This design was run with a modified .lib file in place of the original IHP SG13G2 PDK's. Gate delays, capacitances and power were changed (see the excerpt below), so these are not the results of the original IHP SG13G2. The PDK's .lef, .gds and wire RC files are unchanged.

### src/rtl/dmem_port_arbiter_if.sv
// rtl/dmem_port_arbiter_if.sv - CPU, NIC and data memory signal bundle for dmem_port_arbiter
interface dmem_port_arbiter_if #(
    parameter int ADDR_W = 32,
    parameter int DATA_W = 64
);
    logic              cpu_req;
    logic              cpu_wr;
    logic [ADDR_W-1:0] cpu_addr;
    logic [DATA_W-1:0] cpu_wdata;
    logic              cpu_gnt;
    logic              cpu_rvalid;
    logic [DATA_W-1:0] cpu_rdata;

    logic              nic_req;
    logic              nic_wr;
    logic [ADDR_W-1:0] nic_addr;
    logic [DATA_W-1:0] nic_wdata;
    logic              nic_gnt;
    logic              nic_rvalid;
    logic [DATA_W-1:0] nic_rdata;

    logic              mem_en;
    logic              mem_wr_en;
    logic [ADDR_W-1:0] mem_addr;
    logic [DATA_W-1:0] mem_wdata;
    logic [DATA_W-1:0] mem_rdata;

    modport slave (
        input  cpu_req, cpu_wr, cpu_addr, cpu_wdata,
        input  nic_req, nic_wr, nic_addr, nic_wdata,
        input  mem_rdata,
        output cpu_gnt, cpu_rvalid, cpu_rdata,
        output nic_gnt, nic_rvalid, nic_rdata,
        output mem_en, mem_wr_en, mem_addr, mem_wdata
    );

    modport master (
        output cpu_req, cpu_wr, cpu_addr, cpu_wdata,
        output nic_req, nic_wr, nic_addr, nic_wdata,
        output mem_rdata,
        input  cpu_gnt, cpu_rvalid, cpu_rdata,
        input  nic_gnt, nic_rvalid, nic_rdata,
        input  mem_en, mem_wr_en, mem_addr, mem_wdata
    );
endinterface

### src/rtl/dmem_port_arbiter.sv
// rtl/dmem_port_arbiter.sv - shares the data memory port between CPU and NIC
// DMEM_ARB_CPU_PRIORITY_EN selects fixed CPU priority instead of round-robin with MAX_HOLD.
module dmem_port_arbiter #(
    parameter int ADDR_W   = 32,
    parameter int DATA_W   = 64,
    parameter int MAX_HOLD = 4
) (
    input  logic                clk,
    input  logic                reset,
    dmem_port_arbiter_if.slave  bus
);

    localparam int HOLD_W = $clog2(MAX_HOLD + 1);
    localparam logic [HOLD_W-1:0] HOLD_MAX = HOLD_W'(MAX_HOLD);
    localparam logic [HOLD_W-1:0] HOLD_ONE = HOLD_W'(1);

    typedef enum logic [1:0] {
        IDLE    = 2'd0,
        OWN_CPU = 2'd1,
        OWN_NIC = 2'd2
    } state_t;

    state_t            state, state_nxt;
    logic              last_nic, last_nic_nxt;
    logic [HOLD_W-1:0] hold_cnt, hold_cnt_nxt;
    logic              rd_pend, rd_pend_nxt;
    logic              rd_nic, rd_nic_nxt;

    logic              gnt_cpu;
    logic              gnt_nic;
    logic              gnt_wr;
    logic              cpu_rv;
    logic              nic_rv;

    always_ff @(posedge clk) begin
        if (!reset) begin
            state    <= IDLE;
            last_nic <= 1'b1;
            hold_cnt <= '0;
            rd_pend  <= 1'b0;
            rd_nic   <= 1'b0;
        end else begin
            state    <= state_nxt;
            last_nic <= last_nic_nxt;
            hold_cnt <= hold_cnt_nxt;
            rd_pend  <= rd_pend_nxt;
            rd_nic   <= rd_nic_nxt;
        end
    end

    always_comb begin
        state_nxt    = state;
        last_nic_nxt = last_nic;
        hold_cnt_nxt = hold_cnt;
        rd_pend_nxt  = 1'b0;
        rd_nic_nxt   = rd_nic;
        if (gnt_cpu || gnt_nic) begin
            state_nxt    = gnt_nic ? OWN_NIC : OWN_CPU;
            last_nic_nxt = gnt_nic;
`ifdef DMEM_ARB_CPU_PRIORITY_EN
            hold_cnt_nxt = '0;
`else
            // Streak continues only when the grantee already owned the port last cycle.
            if ((gnt_cpu && state == OWN_CPU) || (gnt_nic && state == OWN_NIC)) begin
                hold_cnt_nxt = (hold_cnt == HOLD_MAX) ? HOLD_MAX : hold_cnt + HOLD_ONE;
            end else begin
                hold_cnt_nxt = HOLD_ONE;
            end
`endif
            if (!gnt_wr) begin
                rd_pend_nxt = 1'b1;
                rd_nic_nxt  = gnt_nic;
            end
        end else begin
            state_nxt    = IDLE;
            hold_cnt_nxt = '0;
        end
    end

    always_comb begin
        gnt_cpu = 1'b0;
        gnt_nic = 1'b0;
`ifdef DMEM_ARB_CPU_PRIORITY_EN
        gnt_cpu = bus.cpu_req;
        gnt_nic = bus.nic_req & ~bus.cpu_req;
`else
        if (bus.cpu_req && bus.nic_req) begin
            case (state)
                OWN_CPU: gnt_cpu = (hold_cnt < HOLD_MAX);
                OWN_NIC: gnt_cpu = (hold_cnt == HOLD_MAX);
                default: gnt_cpu = last_nic;
            endcase
            gnt_nic = ~gnt_cpu;
        end else begin
            gnt_cpu = bus.cpu_req;
            gnt_nic = bus.nic_req;
        end
`endif
        // Nothing may reach the memory while reset is held, even with requests high.
        if (!reset) begin
            gnt_cpu = 1'b0;
            gnt_nic = 1'b0;
        end

        bus.cpu_gnt   = gnt_cpu;
        bus.nic_gnt   = gnt_nic;
        bus.mem_en    = gnt_cpu | gnt_nic;
        bus.mem_wr_en = 1'b0;
        bus.mem_addr  = '0;
        bus.mem_wdata = '0;
        gnt_wr        = 1'b0;
        if (gnt_cpu) begin
            gnt_wr        = bus.cpu_wr;
            bus.mem_wr_en = bus.cpu_wr;
            bus.mem_addr  = bus.cpu_addr;
            bus.mem_wdata = bus.cpu_wdata;
        end else if (gnt_nic) begin
            gnt_wr        = bus.nic_wr;
            bus.mem_wr_en = bus.nic_wr;
            bus.mem_addr  = bus.nic_addr;
            bus.mem_wdata = bus.nic_wdata;
        end

        cpu_rv         = reset & rd_pend & ~rd_nic;
        nic_rv         = reset & rd_pend & rd_nic;
        bus.cpu_rvalid = cpu_rv;
        bus.nic_rvalid = nic_rv;
        bus.cpu_rdata  = cpu_rv ? bus.mem_rdata : '0;
        bus.nic_rdata  = nic_rv ? bus.mem_rdata : '0;
    end

endmodule
### src/flat_wrapper.sv
// flat-port wrapper written by rule: the top's interface ports become plain ports
module dmem_port_arbiter_flat 
#(
    parameter int ADDR_W   = 32,
    parameter int DATA_W   = 64,
    parameter int MAX_HOLD = 4
)
  (clk, reset, bus_cpu_req, bus_cpu_wr, bus_cpu_addr, bus_cpu_wdata, bus_nic_req, bus_nic_wr, bus_nic_addr, bus_nic_wdata, bus_mem_rdata, bus_cpu_gnt, bus_cpu_rvalid, bus_cpu_rdata, bus_nic_gnt, bus_nic_rvalid, bus_nic_rdata, bus_mem_en, bus_mem_wr_en, bus_mem_addr, bus_mem_wdata);
  dmem_port_arbiter_if #(.ADDR_W(ADDR_W), .DATA_W(DATA_W)) bus_i ();
  input  logic clk;
  input  logic reset;
  input wire logic [$bits(bus_i.cpu_req)-1:0] bus_cpu_req;
  input wire logic [$bits(bus_i.cpu_wr)-1:0] bus_cpu_wr;
  input wire logic [$bits(bus_i.cpu_addr)-1:0] bus_cpu_addr;
  input wire logic [$bits(bus_i.cpu_wdata)-1:0] bus_cpu_wdata;
  input wire logic [$bits(bus_i.nic_req)-1:0] bus_nic_req;
  input wire logic [$bits(bus_i.nic_wr)-1:0] bus_nic_wr;
  input wire logic [$bits(bus_i.nic_addr)-1:0] bus_nic_addr;
  input wire logic [$bits(bus_i.nic_wdata)-1:0] bus_nic_wdata;
  input wire logic [$bits(bus_i.mem_rdata)-1:0] bus_mem_rdata;
  output wire logic [$bits(bus_i.cpu_gnt)-1:0] bus_cpu_gnt;
  output wire logic [$bits(bus_i.cpu_rvalid)-1:0] bus_cpu_rvalid;
  output wire logic [$bits(bus_i.cpu_rdata)-1:0] bus_cpu_rdata;
  output wire logic [$bits(bus_i.nic_gnt)-1:0] bus_nic_gnt;
  output wire logic [$bits(bus_i.nic_rvalid)-1:0] bus_nic_rvalid;
  output wire logic [$bits(bus_i.nic_rdata)-1:0] bus_nic_rdata;
  output wire logic [$bits(bus_i.mem_en)-1:0] bus_mem_en;
  output wire logic [$bits(bus_i.mem_wr_en)-1:0] bus_mem_wr_en;
  output wire logic [$bits(bus_i.mem_addr)-1:0] bus_mem_addr;
  output wire logic [$bits(bus_i.mem_wdata)-1:0] bus_mem_wdata;
  assign bus_i.cpu_req = bus_cpu_req;
  assign bus_i.cpu_wr = bus_cpu_wr;
  assign bus_i.cpu_addr = bus_cpu_addr;
  assign bus_i.cpu_wdata = bus_cpu_wdata;
  assign bus_i.nic_req = bus_nic_req;
  assign bus_i.nic_wr = bus_nic_wr;
  assign bus_i.nic_addr = bus_nic_addr;
  assign bus_i.nic_wdata = bus_nic_wdata;
  assign bus_i.mem_rdata = bus_mem_rdata;
  assign bus_cpu_gnt = bus_i.cpu_gnt;
  assign bus_cpu_rvalid = bus_i.cpu_rvalid;
  assign bus_cpu_rdata = bus_i.cpu_rdata;
  assign bus_nic_gnt = bus_i.nic_gnt;
  assign bus_nic_rvalid = bus_i.nic_rvalid;
  assign bus_nic_rdata = bus_i.nic_rdata;
  assign bus_mem_en = bus_i.mem_en;
  assign bus_mem_wr_en = bus_i.mem_wr_en;
  assign bus_mem_addr = bus_i.mem_addr;
  assign bus_mem_wdata = bus_i.mem_wdata;
  dmem_port_arbiter #(.ADDR_W(ADDR_W), .DATA_W(DATA_W), .MAX_HOLD(MAX_HOLD)) u_core (.clk(clk), .reset(reset), .bus(bus_i));
endmodule
### config.mk
export PLATFORM = ihp-sg13g2
export DESIGN_NAME = dmem_port_arbiter_flat
export DESIGN_NICKNAME = d
export VERILOG_FILES = /design/src/rtl/dmem_port_arbiter_if.sv /design/src/rtl/dmem_port_arbiter.sv /design/src/flat_wrapper.sv
export SDC_FILE = /design/constraint.sdc
export NUM_CORES = 1
export LEC_CHECK = 0
export BUFFER_PORTS_ARGS = -buffer_cell sg13g2_buf_4
export CORE_AREA = 18 18 152 155
export DETAILED_ROUTE_END_ITERATION = 16
export DIE_AREA = 0 0 170 173
export LIB_FILES = /design/modified/sg13g2_stdcell_typ_1p20V_25C.lib
export PLACE_DENSITY = 0.69
export SYNTH_ARGS = -nofsm -noshare
export SYNTH_HDL_FRONTEND = slang
export SYNTH_SLANG_ARGS = --single-unit
### constraint.sdc
create_clock -name clk -period 1.85 [get_ports clk]
set_clock_uncertainty 0.1 [all_clocks]
set_input_delay 0.0925 -clock clk [delete_from_list [all_inputs] [get_ports clk]]
set_output_delay 0.0925 -clock clk [all_outputs]
set_load 0.01 [all_outputs]
### ihp-sg13g2_excerpts/config.mk
# Excerpt of ihp-sg13g2/config.mk
# The design's config.mk overrides what is set with ?=.
export DONT_USE_CELLS += \
sg13g2_lgcp_1 \
sg13g2_sighold \
sg13g2_slgcp_1 \
sg13g2_dfrbp_2
export CORE_MARGIN ?= 17.5
export PLACE_DENSITY ?= 0.65
export MIN_ROUTING_LAYER    ?= Metal2
export MAX_ROUTING_LAYER    ?= Metal5
### ihp-sg13g2_excerpts/tech.lef
# Excerpt of ihp-sg13g2/lef/sg13g2_tech.lef
LAYER Metal1
  TYPE ROUTING ;
  DIRECTION HORIZONTAL ;
  PITCH 0.42 ;
  WIDTH 0.16 ;
END Metal1
LAYER Metal2
  TYPE ROUTING ;
  DIRECTION VERTICAL ;
  PITCH 0.48 ;
  WIDTH 0.20 ;
END Metal2
LAYER Metal3
  TYPE ROUTING ;
  DIRECTION HORIZONTAL ;
  PITCH 0.42 ;
  WIDTH 0.20 ;
END Metal3
LAYER Metal4
  TYPE ROUTING ;
  DIRECTION VERTICAL ;
  PITCH 0.48 ;
  WIDTH 0.20 ;
END Metal4
LAYER Metal5
  TYPE ROUTING ;
  DIRECTION HORIZONTAL ;
  PITCH 0.42 ;
  WIDTH 0.20 ;
END Metal5
# Excerpt of ihp-sg13g2/lef/sg13g2_stdcell.lef
SITE CoreSite
  CLASS CORE ;
  SIZE 0.48 BY 3.78 ;
END CoreSite
### ihp-sg13g2_excerpts/setRC.tcl
# Excerpt of ihp-sg13g2/setRC.tcl
# kohm/um and pF/um, for estimates until the routed wires are extracted.
set_layer_rc -layer Metal2 -resistance 2.53519E-03 -capacitance 1.69121E-04
set_layer_rc -layer Metal3 -resistance 1.54329E-03 -capacitance 1.82832E-04
set_layer_rc -layer Metal4 -resistance 6.31424E-04 -capacitance 1.66454E-04
set_layer_rc -layer Metal5 -resistance 6.84051E-04 -capacitance 8.57431E-05
set_wire_rc -signal -resistance 2.07259E-03 -capacitance 1.73072E-04
set_wire_rc -clock -resistance 2.48603E-03 -capacitance 1.44812E-04
### ihp-sg13g2_excerpts/modified/cells.lib
/* modified .lib (not the original values) */
/* An excerpt, not the whole library; the values are the modified ones that the flow read. It holds,
   for a selection of cell families, the type with the most total area after synthesis of run 1.
   Some cells of the worst setup path after layout of run 1 are included. Some of that path's arcs
   have their delay table, with only the index points near the path's slews and loads. Of an arc's
   conditions, only those that set its delay on the path are kept. Further tables are examples, with
   their first few index points only. Other cells, attributes and tables are omitted. */
/* /design/modified/sg13g2_stdcell_typ_1p20V_25C.lib (modified) */
library (sg13g2_stdcell_typ_1p20V_25C) {
  delay_model : table_lookup;
  capacitive_load_unit (1,pf);
  leakage_power_unit : "1pW";
  time_unit : "1ns";
  voltage_unit : "1V";
  nom_voltage : 1.2;
  power_lut_template (POWER_7x7ds1) {
    variable_1 : input_transition_time;
    variable_2 : total_output_net_capacitance;
  }
  lu_table_template (TIMING_DELAY_7x7ds1) {
    variable_1 : input_net_transition;
    variable_2 : total_output_net_capacitance;
  }
  cell (sg13g2_a21oi_1) {
    area : 9.072;
    cell_leakage_power : 70.9757;
    pin (Y) {
      direction : "output";
      function : "!((A1*A2)+B1)";
      timing () {
        related_pin : "A1";
        timing_sense : negative_unate;
        timing_type : combinational;
        cell_rise (TIMING_DELAY_7x7ds1) {
          index_1 ("0.0186, 0.0966, 0.174");
          index_2 ("0.001, 0.0234");
          values ( \
            "0.0440956, 0.167981", \
            "0.0682889, 0.198492", \
            "0.0815324, 0.224145" \
          );
        }
      }
    }
    pin (A1) {
      direction : "input";
      capacitance : 0.00232072;
    }
    pin (A2) {
      direction : "input";
      capacitance : 0.00234811;
    }
    pin (B1) {
      direction : "input";
      capacitance : 0.00221628;
    }
  }
  cell (sg13g2_and2_1) {
    area : 9.072;
    cell_leakage_power : 93.5748;
    pin (X) {
      direction : "output";
      function : "(A*B)";
      internal_power () {
        related_pin : "B";
        rise_power (POWER_7x7ds1) {
          index_1 ("0.0186, 0.0966");
          index_2 ("0.001, 0.0234");
          values ( \
            "0.00588025, 0.00618311", \
            "0.00569473, 0.00596584" \
          );
        }
      }
    }
    pin (A) {
      direction : "input";
      capacitance : 0.00221203;
    }
    pin (B) {
      direction : "input";
      capacitance : 0.00220642;
    }
  }
  cell (sg13g2_and4_1) {
    area : 14.5152;
    pin (X) {
      direction : "output";
      function : "(A*B*C*D)";
      timing () {
        related_pin : "B";
        timing_sense : positive_unate;
        timing_type : combinational;
        cell_fall (TIMING_DELAY_7x7ds1) {
          index_1 ("0.0186, 0.0966");
          index_2 ("0.001, 0.0234, 0.039");
          values ( \
            "0.0911156, 0.167249, 0.213385", \
            "0.140621, 0.218102, 0.264492" \
          );
        }
      }
    }
    pin (A) {
      direction : "input";
      capacitance : 0.0020617;
    }
    pin (B) {
      direction : "input";
      capacitance : 0.00217134;
    }
    pin (C) {
      direction : "input";
      capacitance : 0.00216734;
    }
    pin (D) {
      direction : "input";
      capacitance : 0.00217426;
    }
  }
  cell (sg13g2_buf_1) {
    area : 7.2576;
    pin (X) {
      direction : "output";
      function : "A";
      timing () {
        related_pin : "A";
        timing_sense : positive_unate;
        timing_type : combinational;
        cell_rise (TIMING_DELAY_7x7ds1) {
          index_1 ("0.0186, 0.0966");
          index_2 ("0.001, 0.0234");
          values ( \
            "0.0596411, 0.138378", \
            "0.0995692, 0.179074" \
          );
        }
      }
    }
    pin (A) {
      direction : "input";
      capacitance : 0.00178808;
    }
  }
  cell (sg13g2_buf_2) {
    area : 9.072;
    cell_leakage_power : 192.438;
    pin (X) {
      direction : "output";
      function : "A";
    }
    pin (A) {
      direction : "input";
      capacitance : 0.00206922;
    }
  }
  cell (sg13g2_dfrbpq_1) {
    area : 48.9888;
    cell_leakage_power : 592.199;
    pin (Q) {
      direction : "output";
      function : "IQ";
    }
    pin (CLK) {
      direction : "input";
      capacitance : 0.00290816;
    }
    pin (D) {
      direction : "input";
      capacitance : 0.0014906;
    }
    pin (RESET_B) {
      direction : "input";
      capacitance : 0.00534099;
    }
    ff (IQ,IQN) {
      clear : "RESET_B'";
      clocked_on : "CLK";
      next_state : "D";
    }
  }
  cell (sg13g2_dfrbpq_2) {
    area : 50.8032;
    pin (Q) {
      direction : "output";
      function : "IQ";
      timing () {
        related_pin : "CLK";
        timing_sense : non_unate;
        timing_type : rising_edge;
        cell_rise (TIMING_DELAY_7x7ds1) {
          index_1 ("0.0186, 0.0966, 0.174");
          index_2 ("0.001, 0.0468");
          values ( \
            "0.222747, 0.318196", \
            "0.272687, 0.368124", \
            "0.306851, 0.402266" \
          );
        }
      }
    }
    pin (CLK) {
      direction : "input";
      capacitance : 0.00291801;
    }
    pin (D) {
      direction : "input";
      capacitance : 0.00149444;
    }
    pin (RESET_B) {
      direction : "input";
      capacitance : 0.00538726;
    }
    ff (IQ,IQN) {
      clear : "RESET_B'";
      clocked_on : "CLK";
      next_state : "D";
    }
  }
  cell (sg13g2_inv_1) {
    area : 5.4432;
    cell_leakage_power : 76.2339;
    pin (Y) {
      direction : "output";
      function : "!(A)";
      timing () {
        related_pin : "A";
        timing_sense : negative_unate;
        timing_type : combinational;
        cell_rise (TIMING_DELAY_7x7ds1) {
          index_1 ("0.0186, 0.0966, 0.174");
          index_2 ("0.001, 0.0234");
          values ( \
            "0.0273511, 0.112913", \
            "0.0529784, 0.169414", \
            "0.0657809, 0.21417" \
          );
        }
      }
    }
    pin (A) {
      direction : "input";
      capacitance : 0.00197854;
    }
  }
  cell (sg13g2_nand2_1) {
    area : 7.2576;
    cell_leakage_power : 57.6844;
    pin (Y) {
      direction : "output";
      function : "!(A*B)";
      timing () {
        related_pin : "B";
        timing_sense : negative_unate;
        timing_type : combinational;
        cell_fall (TIMING_DELAY_7x7ds1) {
          index_1 ("0.0186, 0.0966");
          index_2 ("0.001, 0.0234");
          values ( \
            "0.0336585, 0.123048", \
            "0.0573066, 0.158458" \
          );
        }
      }
      internal_power () {
        related_pin : "B";
        rise_power (POWER_7x7ds1) {
          index_1 ("0.0186, 0.0966, 0.174");
          index_2 ("0.001, 0.0234");
          values ( \
            "0.00193733, 0.00208386", \
            "0.00178582, 0.00194866", \
            "0.00190137, 0.00188742" \
          );
        }
      }
    }
    pin (A) {
      direction : "input";
      capacitance : 0.00202015;
    }
    pin (B) {
      direction : "input";
      capacitance : 0.00208468;
    }
  }
  cell (sg13g2_nor3_1) {
    area : 9.072;
    cell_leakage_power : 88.4282;
    pin (Y) {
      direction : "output";
      function : "!(A+B+C)";
    }
    pin (A) {
      direction : "input";
      capacitance : 0.00228834;
    }
    pin (B) {
      direction : "input";
      capacitance : 0.00229692;
    }
    pin (C) {
      direction : "input";
      capacitance : 0.00220306;
    }
  }
  cell (sg13g2_nor4_2) {
    area : 21.7728;
    pin (Y) {
      direction : "output";
      function : "!(A+B+C+D)";
      timing () {
        related_pin : "B";
        timing_sense : negative_unate;
        timing_type : combinational;
        cell_rise (TIMING_DELAY_7x7ds1) {
          index_1 ("0.0186, 0.0966");
          index_2 ("0.001, 0.0468, 0.078");
          values ( \
            "0.112786, 0.404082, 0.599666", \
            "0.139678, 0.432382, 0.628358" \
          );
        }
      }
    }
    pin (A) {
      direction : "input";
      capacitance : 0.00437675;
    }
    pin (B) {
      direction : "input";
      capacitance : 0.00434504;
    }
    pin (C) {
      direction : "input";
      capacitance : 0.00431077;
    }
    pin (D) {
      direction : "input";
      capacitance : 0.00420582;
    }
  }
  cell (sg13g2_o21ai_1) {
    area : 9.072;
    cell_leakage_power : 102.578;
    pin (Y) {
      direction : "output";
      function : "!((A1+A2)*B1)";
      timing () {
        related_pin : "B1";
        timing_sense : negative_unate;
        timing_type : combinational;
        when : "(!A1 * A2)";
        cell_rise (TIMING_DELAY_7x7ds1) {
          index_1 ("0.0186, 0.0966");
          index_2 ("0.001, 0.0234");
          values ( \
            "0.0304051, 0.120481", \
            "0.0579907, 0.170817" \
          );
        }
      }
      internal_power () {
        related_pin : "B1";
        rise_power (POWER_7x7ds1) {
          index_1 ("0.0186, 0.0966, 0.174");
          index_2 ("0.001, 0.0234");
          values ( \
            "0.00103568, 0.00134975", \
            "0.000941892, 0.00120541", \
            "0.00103257, 0.00111695" \
          );
        }
      }
    }
    pin (A1) {
      direction : "input";
      capacitance : 0.00262981;
    }
    pin (A2) {
      direction : "input";
      capacitance : 0.00260567;
    }
    pin (B1) {
      direction : "input";
      capacitance : 0.00250351;
    }
  }
  cell (sg13g2_or3_1) {
    area : 12.7008;
    cell_leakage_power : 135.335;
    pin (X) {
      direction : "output";
      function : "(A+B+C)";
      timing () {
        related_pin : "A";
        timing_sense : positive_unate;
        timing_type : combinational;
        cell_rise (TIMING_DELAY_7x7ds1) {
          index_1 ("0.0186, 0.0966, 0.174");
          index_2 ("0.001, 0.0234");
          values ( \
            "0.0897334, 0.183754", \
            "0.146564, 0.241133", \
            "0.185202, 0.281289" \
          );
        }
      }
    }
    pin (A) {
      direction : "input";
      capacitance : 0.00197161;
    }
    pin (B) {
      direction : "input";
      capacitance : 0.001921;
    }
    pin (C) {
      direction : "input";
      capacitance : 0.00182634;
    }
  }
  cell (sg13g2_tiehi) {
    area : 7.2576;
    cell_leakage_power : 56.9048;
    pin (L_HI) {
      direction : "output";
      function : "1";
    }
  }
  cell (sg13g2_xnor2_1) {
    area : 14.5152;
    cell_leakage_power : 190.872;
    pin (Y) {
      direction : "output";
      function : "!(A^B)";
      timing () {
        related_pin : "A";
        timing_sense : non_unate;
        timing_type : combinational;
        cell_rise (TIMING_DELAY_7x7ds1) {
          index_1 ("0.0186, 0.0966");
          index_2 ("0.001, 0.0234, 0.039");
          values ( \
            "0.0598357, 0.205057, 0.303982", \
            "0.0901316, 0.240441, 0.339767" \
          );
        }
      }
    }
    pin (A) {
      direction : "input";
      capacitance : 0.0059591;
    }
    pin (B) {
      direction : "input";
      capacitance : 0.00539361;
    }
  }
}
Results with the modified .lib:
======== The excerpt's cells in the synthesized netlist of run 1 ========
cells by type
  cell                           number  total area (sq um)
  and2_1                         130     1179.4
  o21ai_1                        99      898.1
  nand2_1                        99      718.5
  inv_1                          104     566.1
  dfrbpq_1                       8       391.9
  buf_2                          17      154.2
  buf_1                          9       65.3
  nor3_1                         3       27.2
  nor4_2                         1       21.8
  a21oi_1                        2       18.1
  and4_1                         1       14.5
  xnor2_1                        1       14.5
  or3_1                          1       12.7
  tiehi                          1       7.3
  types not in the excerpt (15)  35      469.9
  total                          511     4559.5

======== Slew, load and delay along the final worst setup path of run 1 ========
Loads are pin plus wire capacitance. Wire resistance can move a delay away from a plain table lookup.
start of the path
  path kind ............................... reg2out
  clock arrival at the launching flip-flop .. 0.1961 ns
arc by arc
  cell      pins    edge in and out  wire delay to the input (ns)  input transition (ns)  fanout  load (pF)  cell delay (ns)
  dfrbpq_2  CLK->Q  rise->rise       0.0000                        0.0429                 2       0.0052     0.2470
  buf_1     A->X    rise->rise       0.0000                        0.0352                 2       0.0076     0.0915
  nand2b_2  B->Y    rise->fall       0.0000                        0.0484                 4       0.0129     0.0614
  and4_1    B->X    fall->fall       0.0002                        0.0516                 2       0.0145     0.1580
  nor4_2    B->Y    fall->rise       0.0003                        0.0751                 2       0.0132     0.2102
  buf_8     A->X    rise->rise       0.0002                        0.1789                 3       0.0460     0.1648
  buf_8     A->X    rise->rise       0.0007                        0.0497                 4       0.0243     0.0960
  buf_2     A->X    rise->rise       0.0002                        0.0317                 4       0.0143     0.0992
  nand2_1   B->Y    rise->fall       0.0001                        0.0478                 1       0.0071     0.0680
  o21ai_1   B1->Y   fall->rise       0.0001                        0.0506                 1       0.0083     0.0739
  buf_4     A->X    rise->rise       0.0001                        0.1319                 1       0.0180     0.1683
at the end point
  arrival time ............................ 1.6368 ns
  required time ........................... 1.6575 ns
  slack ................................... 0.0206 ns

Results with the modified .lib:
==> results of run 1 <==
-- stage by stage --
stage | util [%] | hold WS, ns | TNS [ns]
final | 69.5 | 0.00846 | 0
after global routing | 69.5 | 0.00961 | -1.72
after CTS | 65.7 | 0.00363 | -0.00656
after detailed placement | 65.0 | 0.221 | -0.0451
after global placement | 65.0 | 0.222 | 0
after floorplan | - | 0.113 | 0
-- flip-flops by register name, indices dropped and copies added (netlist names) --
register         count
u_core.rd_nic        1
u_core.hold_cnt      3
u_core.last_nic      1
u_core.state         2
u_core.rd_pend       1
-- tightest hold or removal path, delay by kind of cell --
family	cells	cell delay (ns)
compound gates	1	0.05
buf+inv	1	0.08
simple gates	1	0.04
-- worst min path at each step --
stage | startpoint | to | slack, ns
6_report | bus_cpu_req | u_core.rd_pend$_SDFF_PN0_ | 0.008
5_1_grt | bus_nic_wr | u_core.rd_nic$_SDFFE_PN0P_ | 0.01
4_1_cts | bus_cpu_req | u_core.rd_pend$_SDFF_PN0_ | 0.004
3_5_place_dp | bus_cpu_req | u_core.rd_pend$_SDFF_PN0_ | 0.22
3_3_place_gp | bus_cpu_req | u_core.rd_pend$_SDFF_PN0_ | 0.22
2_1_floorplan | bus_cpu_req | u_core.rd_pend$_SDFF_PN0_ | 0.11
-- cell usage in the layout, fill, tap and decap left out --
master,n
buf_2,14
nor4_2,1
and2_1,130
nor4_1,2
nand2_1,97
nand2_2,2
or3_1,1
tiehi,8
or2_1,1
dfrbpq_1,5
buf_4,497
a21oi_1,2
nor2b_1,2
nor2_1,3
a21o_1,1
xor2_1,1
a22oi_1,1
nand3_1,5
buf_1,31
nand2b_1,2
o21ai_1,99
and3_1,2
nand2b_2,3
nand4_1,1
nor3_1,2
buf_16,7
buf_8,23
dfrbpq_2,3
xnor2_1,1
and4_1,1
inv_1,104
nor3_2,1
-- kinds of logic after synthesis --
kind of cell              Yosys count  synth area share [%]
AOI/OAI and AO/OA                 103                  20.6
xor gates and xnor gates            2                 0.637
buffers and inverters             141                  22.0
DFF                                 8                  8.60
other                               1                 0.159
and+or+nand+nor                   256                  48.0
-- metal layers --
| layer | GRT usage [%] | vias to the layer above |
|---|---|---|
| Metal4 | 0.227 | 0 |
| Metal2 | 32.4 | 2331 |
| Metal1 | - | 2611 |
| Metal3 | 24.8 | 120 |
| Metal5 | 0 | - |
-- repair_timing --
action	in CTS	in global routing
setup buffers	5	9
pin swaps	3	16
gates resized for setup	12	73
hold endpoints to repair	0	0
endpoints found under the setup margin	98	131
-- final cells by class --
type / instances / area, um2 / share of cell area (%)
Inverter: 104 / 566 / 4.49
Tie cell: 8 / 58.1 / 0.460
Clock buffer: 3 / 43.5 / 0.345
Sequential cell: 8 / 397 / 3.15
Timing Repair Buffer: 569 / 8380 / 66.4
Multi-Input combinational cell: 361 / 3170 / 25.1
-- where the power goes --
part | internal (mW) | switching [mW]
logic | 0.533 | 0.318
clock network | 0.0515 | 0.0403
registers | 0.185 | 0.00368
==> key figures, run 1 <==
Status
  – Status: finished, final reports clean

Global routing
  – Largest net degree at the start of global routing: 9
  – Initial antenna violation count: 0
  – Aggregate global-route resource usage: 14.2%
  – Total grt overflow: 0
  – First-pass GRT wire length: 44.7 mm
  – Vias in the first global route: 4,986

Floorplan
  – Starting Density: 25.1%
  – Die ar.: 29,400 um2
  – Standard-cell rows: 36
  – Die Ht: 173 um
  – I/O pin cnt: 492
  – Tap cells: 0
  – Core Footprint: 18,200 um2
  – Die X: 170 um

Synth
  – Synthesized cell area: 4560 um2
  – Post-synthesis sequential area ratio: 8.60%
  – Synth unique cells: 29
  – Most numerous cell in the Yosys netlist: and2_1
  – Yosys warning total: 1
  – Synthesized area per cell: 8.92 um2
  – Synth area leader: and2_1
  – Cells after Synth: 511
  – Top cell type's share of synthesized area: 25.9%
  – Synthesized flop and latch total: 8
  – Synth Flop Type: dfrbpq_1
  – Post-synth top cells: 130 x and2_1, 104 x inv_1, 99 x nand2_1, 99 x o21ai_1, 17 x buf_2
  – Largest cells by area after synthesis: and2_1 26%, o21ai_1 20%, nand2_1 16%

Critical path
  – Startpoint types: flop
  – Worst reg2reg startpoint: u_core.state[0]$_SDFF_PN0_
  – CP most frequent cell: buf_8
  – Crit path max fanout: 4
  – Worst endpoint required time: 1.66 ns
  – CP Depth: 10
  – Reg2Reg Capture Point: u_core.rd_nic$_SDFFE_PN0P_
  – CP delay by family, top: buffers and inverters
  – Buf/Inv on CP: 5
  – Critical path startpoint: u_core.state[0]$_SDFF_PN0_
  – CP Data Arrival Time: 1.64 ns
  – Worst reg2reg path depth: 9
  – Setup CP Type: reg2out
  – Critical Path End: bus_mem_wdata[11]
  – CP max stage cell: dfrbpq_2
  – Worst Setup End Kind: primary output
  – Reg-to-reg setup timing slack: 0.31 ns
  – CP Cell Sequence: buf_1, nand2b_2, and4_1, nor4_2, buf_8, buf_8, buf_2, nand2_1, o21ai_1, buf_4
  – Worst stage delay on the critical path: 0.25 ns

Clock network
  – CTS Hold Bufs: 0
  – Skew-Pair Late Insertion Delay: 0.20 ns
  – Sink Count: 8
  – Cts bufs inserted: 3
  – CTS tree: built
  – H-Tree Depth: 1
  – Worst-path clk slew: 0.05 ns
  – Clock buffer depth: 2
  – Clk root buf: buf_4

STA
  – Max-fanout violation count: 0
  – Relative slew margins: 89.6%
  – Endpoints failing setup: 0
  – Final worst slack: 0.0207 ns
  – Minimum clock period: 1.83 ns
  – Final hold vios: 0
  – Slew Limit Fails: 0
  – Final period utilization: 98.9%
  – RSZ-0062 raised after global routing: true
  – Max Fclk: 0.547 GHz
  – Slew @ Worst Pin: 0.260 ns

Place
  – RD Place Congestion: 0.698
  – Area after detailed placement: 11,800 um2
  – Pre-CTS WS: -0.0113 ns
  – Post-DP HPWL: 30.3 mm
  – Placed instance count: 1,036
  – Port bufs: 491

Route
  – WL/cell: 31.4 um
  – WL Metal2: 15.8 mm
  – Via count: 5,062
  – Initial DRC count: 276
  – WL final: 33.1 mm
  – DR WL Metal4: 774 um
  – Highest routed layer: Metal4
  – Routed wl Metal3: 16.5 mm
  – Via density: 4.81
  – DRT antenna net count: 0
  – Router iterations before antenna repair: 5
  – # DRC: 0

Finish
  – Layout Nets: 1,317
  – Final instance area: 12,600 um2
  – Layout cell share with drive strength beyond 1: 52.3%
  – P&R area growth vs syn: 177%
  – Fill cell count: 907
  – Cell Count, Final, Fillers Out: 1,053
  – Antenna cells: 0

Pwr
  – Total power: 1.13 mW
  – Peak supply drop: 1.92 mV
  – Power per Cell Area: 89.7 nW/um2
  – Lkg Pwr: 514 nW

Job
  – Max Cap Violations: 0

Hold path
  – Hold Path Stages: 3
  – Worst min-delay path class: in2reg
No activity file was read; power rests on OpenSTA's default activity.
==> run 2: changes to the inputs <==
--- a/config.mk
+++ b/config.mk
@@ -5,12 +5,15 @@
 export SDC_FILE = /design/constraint.sdc
 export NUM_CORES = 1
 export LEC_CHECK = 0
+export ABC_AREA = 1
 export BUFFER_PORTS_ARGS = -buffer_cell sg13g2_buf_4
-export CORE_AREA = 18 18 152 155
+export CORE_ASPECT_RATIO = 1.4
+export CORE_MARGIN = 25
+export CORE_UTILIZATION = 33
 export DETAILED_ROUTE_END_ITERATION = 16
-export DIE_AREA = 0 0 170 173
 export LIB_FILES = /design/modified/sg13g2_stdcell_typ_1p20V_25C.lib
-export PLACE_DENSITY = 0.69
+export PLACE_DENSITY = 0.84
 export SYNTH_ARGS = -nofsm -noshare
 export SYNTH_HDL_FRONTEND = slang
 export SYNTH_SLANG_ARGS = --single-unit
+export TNS_END_PERCENT = 100
Results with the modified .lib:
==> key figures, run 2 <==
Status
  – Status: finished, final reports clean

Route
  – DR WL Metal4: 1.38 mm (+78%)
  – WL Metal2: 15.9 mm (+0.62%)
  – Via density: 4.62 (-4.0%)
  – Router iterations before antenna repair: 4 (-1)
  – # DRC: 0 (unchanged)
  – DRT antenna net count: 0 (unchanged)
  – Via count: 5,077 (+0.30%)
  – WL/cell: 33.1 um (+5.3%)
  – WL final: 36.4 mm (+10%)
  – Routed wl Metal3: 19.0 mm (+15%)
  – Initial DRC count: 306 (+11%)
  – Highest routed layer: Metal5

Clock network
  – Skew-Pair Late Insertion Delay: 0.15 ns (-0.05 ns)
  – CTS Hold Bufs: 0 (unchanged)
  – CTS tree: built
  – Worst-path clk slew: 0.03 ns (-0.02 ns)
  – Sink Count: 8 (unchanged)
  – H-Tree Depth: 1 (unchanged)
  – Cts bufs inserted: 3 (unchanged)
  – Clock buffer depth: 2 (unchanged)
  – Clk root buf: buf_8
  – Post-CTS sizing: 0 (-12)
  – Post-CTS setup buffers: 0 (-5)

Critical path
  – CP max stage cell: dfrbpq_1
  – Reg-to-reg setup timing slack: 0.53 ns (+0.22 ns)
  – CP most frequent cell: nand2_2
  – CP Cell Sequence: nor2_2, nand2_2, nand2_1, nand2_2, nand2_2, nand2_2, nand2_2, buf_1, buf_1, buf_1, o21ai_1, buf_4
  – Worst Setup End Kind: primary output
  – Crit path max fanout: 8 (+4)
  – Worst stage delay on the critical path: 0.25 ns (about the same)
  – Worst endpoint required time: 1.66 ns (about the same)
  – Setup CP Type: reg2out
  – CP Data Arrival Time: 1.52 ns (-0.12 ns)
  – Startpoint types: flop

Synth
  – Post-synth top cells: 171 x inv_1, 134 x nor2_1, 97 x o21ai_1, 77 x nand2_1, 37 x nand2_2
  – Yosys warning total: 1 (unchanged)
  – Cells after Synth: 579 (+13%)
  – Top cell type's share of synthesized area: 19.9% (-6.0 points)
  – Largest cells by area after synthesis: nor2_1 20%, inv_1 19%, o21ai_1 18%
  – Synthesized flop and latch total: 8 (unchanged)
  – Synth unique cells: 21 (-28%)
  – Synth Flop Type: dfrbpq_1
  – Synth area leader: nor2_1
  – Synthesized cell area: 4900 um2 (+7.4%)
  – Most numerous cell in the Yosys netlist: inv_1
  – Post-synthesis sequential area ratio: 8.00% (-0.60 points)
  – Synthesized area per cell: 8.46 um2 (-5.2%)

STA
  – Endpoints failing setup: 0 (unchanged)
  – Minimum hold slack: 0.0434 ns (+0.0349 ns)
  – Max Fclk: 0.585 GHz (+7.0%)
  – Final hold vios: 0 (unchanged)
  – Minimum clock period: 1.71 ns (-0.120 ns)
  – RSZ-0062 raised after global routing: false
  – Final period utilization: 92.4% (-6.5 points)
  – Relative slew margins: 92.9% (+3.3 points)
  – Max-fanout violation count: 0 (unchanged)
  – Slew Limit Fails: 0 (unchanged)
  – Sum Neg Setup Slack: 0 ns (unchanged)
  – Slew @ Worst Pin: 0.178 ns (-0.0819 ns)

Place
  – Post-DP HPWL: 34.7 mm (+14%)
  – RD Place Congestion: 0.770 (+10%)
  – Port bufs: 491 (unchanged)

Global routing
  – Aggregate global-route resource usage: 16.0% (+1.8 points)
  – Initial antenna violation count: 0 (unchanged)
  – First-pass GRT wire length: 47.8 mm (+7.0%)
  – Total grt overflow: 0 (unchanged)
  – Vias in the first global route: 4,857 (-2.6%)
  – Largest net degree at the start of global routing: 9 (unchanged)

Finish
  – Commonest non-fill, non-tap cells in the layout: 492 x buf_4, 171 x inv_1, 134 x nor2_1
  – P&R area growth vs syn: 145%
  – Layout Nets: 1,364 (+3.6%)
  – Antenna cells: 0 (unchanged)
  – Top reg by flops: u_core.hold_cnt
  – Max reg flops: 3 (unchanged)
  – Commonest non-fill, non-tap cell in the layout: buf_4
  – Layout cell share with drive strength beyond 1: 50.5% (-1.9 points)
  – Fill cell count: 664 (-27%)
  – Biggest regs: u_core.hold_cnt x3, u_core.state x2

Floorplan
  – I/O pin cnt: 492 (unchanged)
  – Starting Density: 34.3% (+9.1 points)
  – Tap cells: 0 (unchanged)
  – Die X: 153 um (-10%)
  – Die ar.: 29,700 um2 (+0.99%)
  – Core Footprint: 14,300 um2 (-21%)
  – Die Ht: 194 um (+12%)
  – Standard-cell rows: 37 (+2.8%)

Pwr
  – Lkg Pwr: 290 nW (-43%)
  – Power per Cell Area: 106 nW/um2 (+18%)
  – Peak supply drop: 1.64 mV (-14%)
  – Total power: 1.28 mW (+13%)

Job
  – Max Cap Violations: 0 (unchanged)

Hold path
  – Worst min-delay path class: in2reg
[run 2: changes by cell type in the layout (fill, tap and decap cells not counted), sizes merged, moves of 2 or more]
cell	previous run	this run
nor3	3	1
and3	2	0
o21ai	99	97
inv	104	175
nand2	99	114
nor2	3	137
nor4	3	0
and2	130	0
buf	572	550
nand2b	5	0
[run 2: report_power, final]
part | total, mW | internal, mW | switching [mW]
clock | 0.147 | 0.103 | 0.0439
combinational | 0.939 | 0.528 | 0.411
sequential | 0.191 | 0.187 | 0.00392
total | 1.28 | 0.818 | 0.459
[run 2: area by class of cell]
type / instances / area [um2] / area share, %
Tie cell: 8 / 58.1 / 0.483
Inverter: 175 / 967 / 8.05
Multi-Input combinational cell: 359 / 2950 / 24.6
Clock buffer: 3 / 70.8 / 0.589
Timing Repair Buffer: 547 / 7570 / 63.0
Sequential cell: 8 / 392 / 3.26
[run 2: stage by stage]
stage | utilization, % | instances | instance area [um2] | worst slack [ns]
6_report | 84.0 | 1100 | 12000 | 0.140
5_1_grt | 84.0 | 1100 | 12000 | 0.000519
4_1_cts | 83.8 | 1100 | 12000 | 0.0188
3_5_place_dp | 83.3 | 1097 | 11900 | 0.200
3_3_place_gp | 83.3 | 1097 | 11900 | 0.275
2_1_floorplan | - | 586 | 4950 | 0.630
[run 2: logic make-up after synthesis]
| kind of cell | count (synthesis) | share of synthesized area [%] |
|---|---|---|
| flops | 8 | 8.00 |
| compound gates | 99 | 18.3 |
| buf+inv | 211 | 31.6 |
| simple gates | 259 | 41.7 |
| other cells | 1 | 0.148 |
| xor+xnor | 1 | 0.296 |
[run 2: path summary, 6_finish.rpt]
check | startpoint | end | cells after the start
max | u_core.hold_cnt[0]$_SDFF_PN0_ | bus_mem_wdata[54] | 12
min | reset | u_core.rd_nic$_SDFFE_PN0P_ | 3
max reg2reg | u_core.hold_cnt[2]$_SDFF_PN0_ | u_core.hold_cnt[1]$_SDFF_PP0_ | 9
min reg2reg | u_core.last_nic$_SDFFE_PN1P_ | u_core.last_nic$_SDFFE_PN1P_ | 2
[run 2: worst max-delay path: cells and delay by family, from the launching register on]
| family | cells | cell delay, ns |
|---|---|---|
| AND/OR/NAND/NOR | 7 | 0.35 |
| flip-flops | 1 | 0.25 |
| AO/OA/AOI/OAI | 1 | 0.11 |
| buffers and inverters | 4 | 0.66 |
[run 2: routing by layer]
metal   global-route usage, %  vias to the layer above
Metal3                   28.9                      135
Metal1                      -                     2680
Metal4                  0.486                        4
Metal2                   35.1                     2258
Metal5                  0.178                        -
==> run 3: changes to the inputs <==
--- a/config.mk
+++ b/config.mk
@@ -7,12 +7,11 @@
 export LEC_CHECK = 0
 export ABC_AREA = 1
 export BUFFER_PORTS_ARGS = -buffer_cell sg13g2_buf_4
-export CORE_ASPECT_RATIO = 1.4
-export CORE_MARGIN = 25
-export CORE_UTILIZATION = 33
+export CORE_AREA = 18 18 153 156
 export DETAILED_ROUTE_END_ITERATION = 16
+export DIE_AREA = 0 0 171 174
 export LIB_FILES = /design/modified/sg13g2_stdcell_typ_1p20V_25C.lib
-export PLACE_DENSITY = 0.84
+export PLACE_DENSITY = 0.7
 export SYNTH_ARGS = -nofsm -noshare
 export SYNTH_HDL_FRONTEND = slang
 export SYNTH_SLANG_ARGS = --single-unit
Results with the modified .lib:
==> key figures, run 3 (synthesized netlist as in run 2, its figures left out) <==
Place
  – Pre-CTS WS: 0.183 ns (-0.0173 ns)
  – Post-DP HPWL: 30.6 mm (-12%)
  – RD Place Congestion: 0.704 (-8.6%)
  – Port bufs: 491 (unchanged)
  – Placed instance count: 1,100 (+0.27%)
  – Area after detailed placement: 11,900 um2 (+0.17%)

Clock network
  – Clk root buf: buf_4
  – H-Tree Depth: 1 (unchanged)
  – CTS tree: built
  – Worst-path clk slew: 0.04 ns (about the same)
  – Skew-Pair Late Insertion Delay: 0.20 ns (+0.05 ns)
  – Clock buffer depth: 2 (unchanged)
  – Cts bufs inserted: 3 (unchanged)
  – Sink Count: 8 (unchanged)

Finish
  – Final instance area: 12,600 um2 (+4.7%)
  – Max reg flops: 3 (unchanged)
  – Top reg by flops: u_core.hold_cnt
  – Layout Nets: 1,381 (+1.2%)
  – Layout cell share with drive strength beyond 1: 52.9% (+2.5 points)
  – Final core utilization: 68.8% (-15 points)
  – Commonest non-fill, non-tap cell in the layout: buf_4
  – Commonest non-fill, non-tap cells in the layout: 494 x buf_4, 171 x inv_1, 134 x nor2_1
  – P&R area growth vs syn: 157%
  – Cell Count, Final, Fillers Out: 1,117 (+1.5%)
  – Antenna cells: 0 (unchanged)
  – Biggest regs: u_core.hold_cnt x3, u_core.state x2

STA
  – Final hold vios: 0 (unchanged)
  – Final period utilization: 99.0% (+6.6 points)
  – RSZ-0062 raised after global routing: true
  – Minimum clock period: 1.83 ns (+0.122 ns)
  – Minimum hold slack: 0.0883 ns (+0.0449 ns)
  – Max-fanout violation count: 0 (unchanged)
  – Sum Neg Setup Slack: 0 ns (unchanged)
  – Slew @ Worst Pin: 0.209 ns (+0.0309 ns)
  – Relative slew margins: 91.7% (-1.2 points)
  – Slew Limit Fails: 0 (unchanged)
  – Endpoints failing setup: 0 (unchanged)
  – Max Fclk: 0.546 GHz (-6.7%)
  – Final worst slack: 0.0177 ns (-0.122 ns)

Pwr
  – Power per Cell Area: 103 nW/um2 (-3.5%)
  – Total power: 1.29 mW (+1.0%)
  – Peak supply drop: 2.83 mV (+72%)
  – Lkg Pwr: 507 nW (+75%)

Critical path
  – CP Cell Sequence: inv_4, nor2_2, inv_2, nand2_2, nand2_2, buf_1, buf_1, buf_1, buf_1, buf_1, buf_1, buf_1, buf_1, nand3_1, nand3_1, o21ai_1, inv_1, nor3_1
  – CP max stage cell: dfrbpq_1
  – CP Data Arrival Time: 1.74 ns (+0.22 ns)
  – Setup CP Type: reg2reg
  – Worst Setup End Kind: flop
  – Startpoint types: flop
  – Worst reg2reg path depth: 18 (+9)
  – Crit path max fanout: 2 (-6)
  – Worst endpoint required time: 1.76 ns (+0.10 ns)
  – CP most frequent cell: buf_1
  – Worst stage delay on the critical path: 0.25 ns (about the same)

Job
  – Max Cap Violations: 0 (unchanged)

Floorplan
  – Die ar.: 29,800 um2 (+0.18%)
  – Die X: 171 um (+12%)
  – Standard-cell rows: 36 (-2.7%)
  – Starting Density: 26.8% (-7.5 points)
  – Die Ht: 174 um (-10%)
  – Tap cells: 0 (unchanged)
  – I/O pin cnt: 492 (unchanged)
  – Core Footprint: 18,300 um2 (+28%)

Hold path
  – Hold Path Stages: 4 (+1)
  – Worst min-delay path class: in2reg

Route
  – Via count: 5,009 (-1.3%)
  – # DRC: 0 (unchanged)
  – WL/cell: 29.4 um (-11%)
  – Routed wl Metal3: 18.6 mm (-2.1%)
  – WL Metal2: 13.4 mm (-16%)
  – WL final: 32.9 mm (-9.7%)
  – DR WL Metal4: 816 um (-41%)
  – Via density: 4.48 (-2.8%)
  – DRT antenna net count: 0 (unchanged)
  – Router iterations before antenna repair: 4 (unchanged)
  – Initial DRC count: 215 (-30%)

Global routing
  – Global-route Metal4 utilization: 0.134% (-0.35 points)
  – First-pass GRT wire length: 43.8 mm (-8.4%)
  – Total grt overflow: 0 (unchanged)
  – Metal3 usage: 27.7% (-1.1 points)
  – Aggregate global-route resource usage: 13.9% (-2.1 points)
  – Initial antenna violation count: 0 (unchanged)
  – Grt Metal2 use: 27.4% (-7.7 points)
  – Busiest layer in global routing: Metal3
  – Vias in the first global route: 5,071 (+4.4%)
  – Largest net degree at the start of global routing: 9 (unchanged)

Status
  – Status: finished, final reports clean
[run 3: what timing repair did]
action,CTS,global route
hold endpoints to repair,2,0
gates resized for setup,3,81
hold buffers,1,0
gates cloned,0,0
setup endpoints to repair,34,75
setup buffers,0,13
pin swaps,0,2
[run 3: cell type report]
class | instances | area [um2]
Timing Repair Buffer | 564 | 8070
Fill cell | 975 | 5710
Multi-Input combinational cell | 359 | 3040
Inverter | 175 | 967
Sequential cell | 8 | 396
Tie cell | 8 | 58.1
Clock buffer | 3 | 43.5
[run 3: where the power goes]
part           switching [mW]  internal [mW]  total, mW
clock                  0.0367         0.0515     0.0884
sequential            0.00346          0.187      0.190
combinational           0.413          0.597       1.01
total                   0.454          0.836       1.29
[run 3: per-layer routing]
layer / part of all wire (%) / up-vias
Metal5: 0 / -
Metal4: 2.5 / 0
Metal3: 57 / 73
Metal2: 41 / 2216
Metal1: - / 2720
[run 3: worst paths after layout]
| path | start | end | slack [ns] |
|---|---|---|---|
| max | u_core.state[1]$_SDFF_PN0_ | u_core.hold_cnt[1]$_SDFF_PP0_ | 0.02 |
| max reg2reg | u_core.state[1]$_SDFF_PN0_ | u_core.hold_cnt[1]$_SDFF_PP0_ | 0.02 |
| min | bus_cpu_wr | u_core.rd_pend$_SDFF_PN0_ | 0.09 |
| min reg2reg | u_core.rd_nic$_SDFFE_PN0P_ | u_core.rd_nic$_SDFFE_PN0P_ | 0.29 |
[run 3: worst max-delay path, delay by kind of cell (launching register included)]
kind,cells,cell delay (ns)
AOI/OAI and AO/OA,1,0.08
buffers and inverters,11,0.88
DFF,1,0.25
and+or+nand+nor,6,0.35
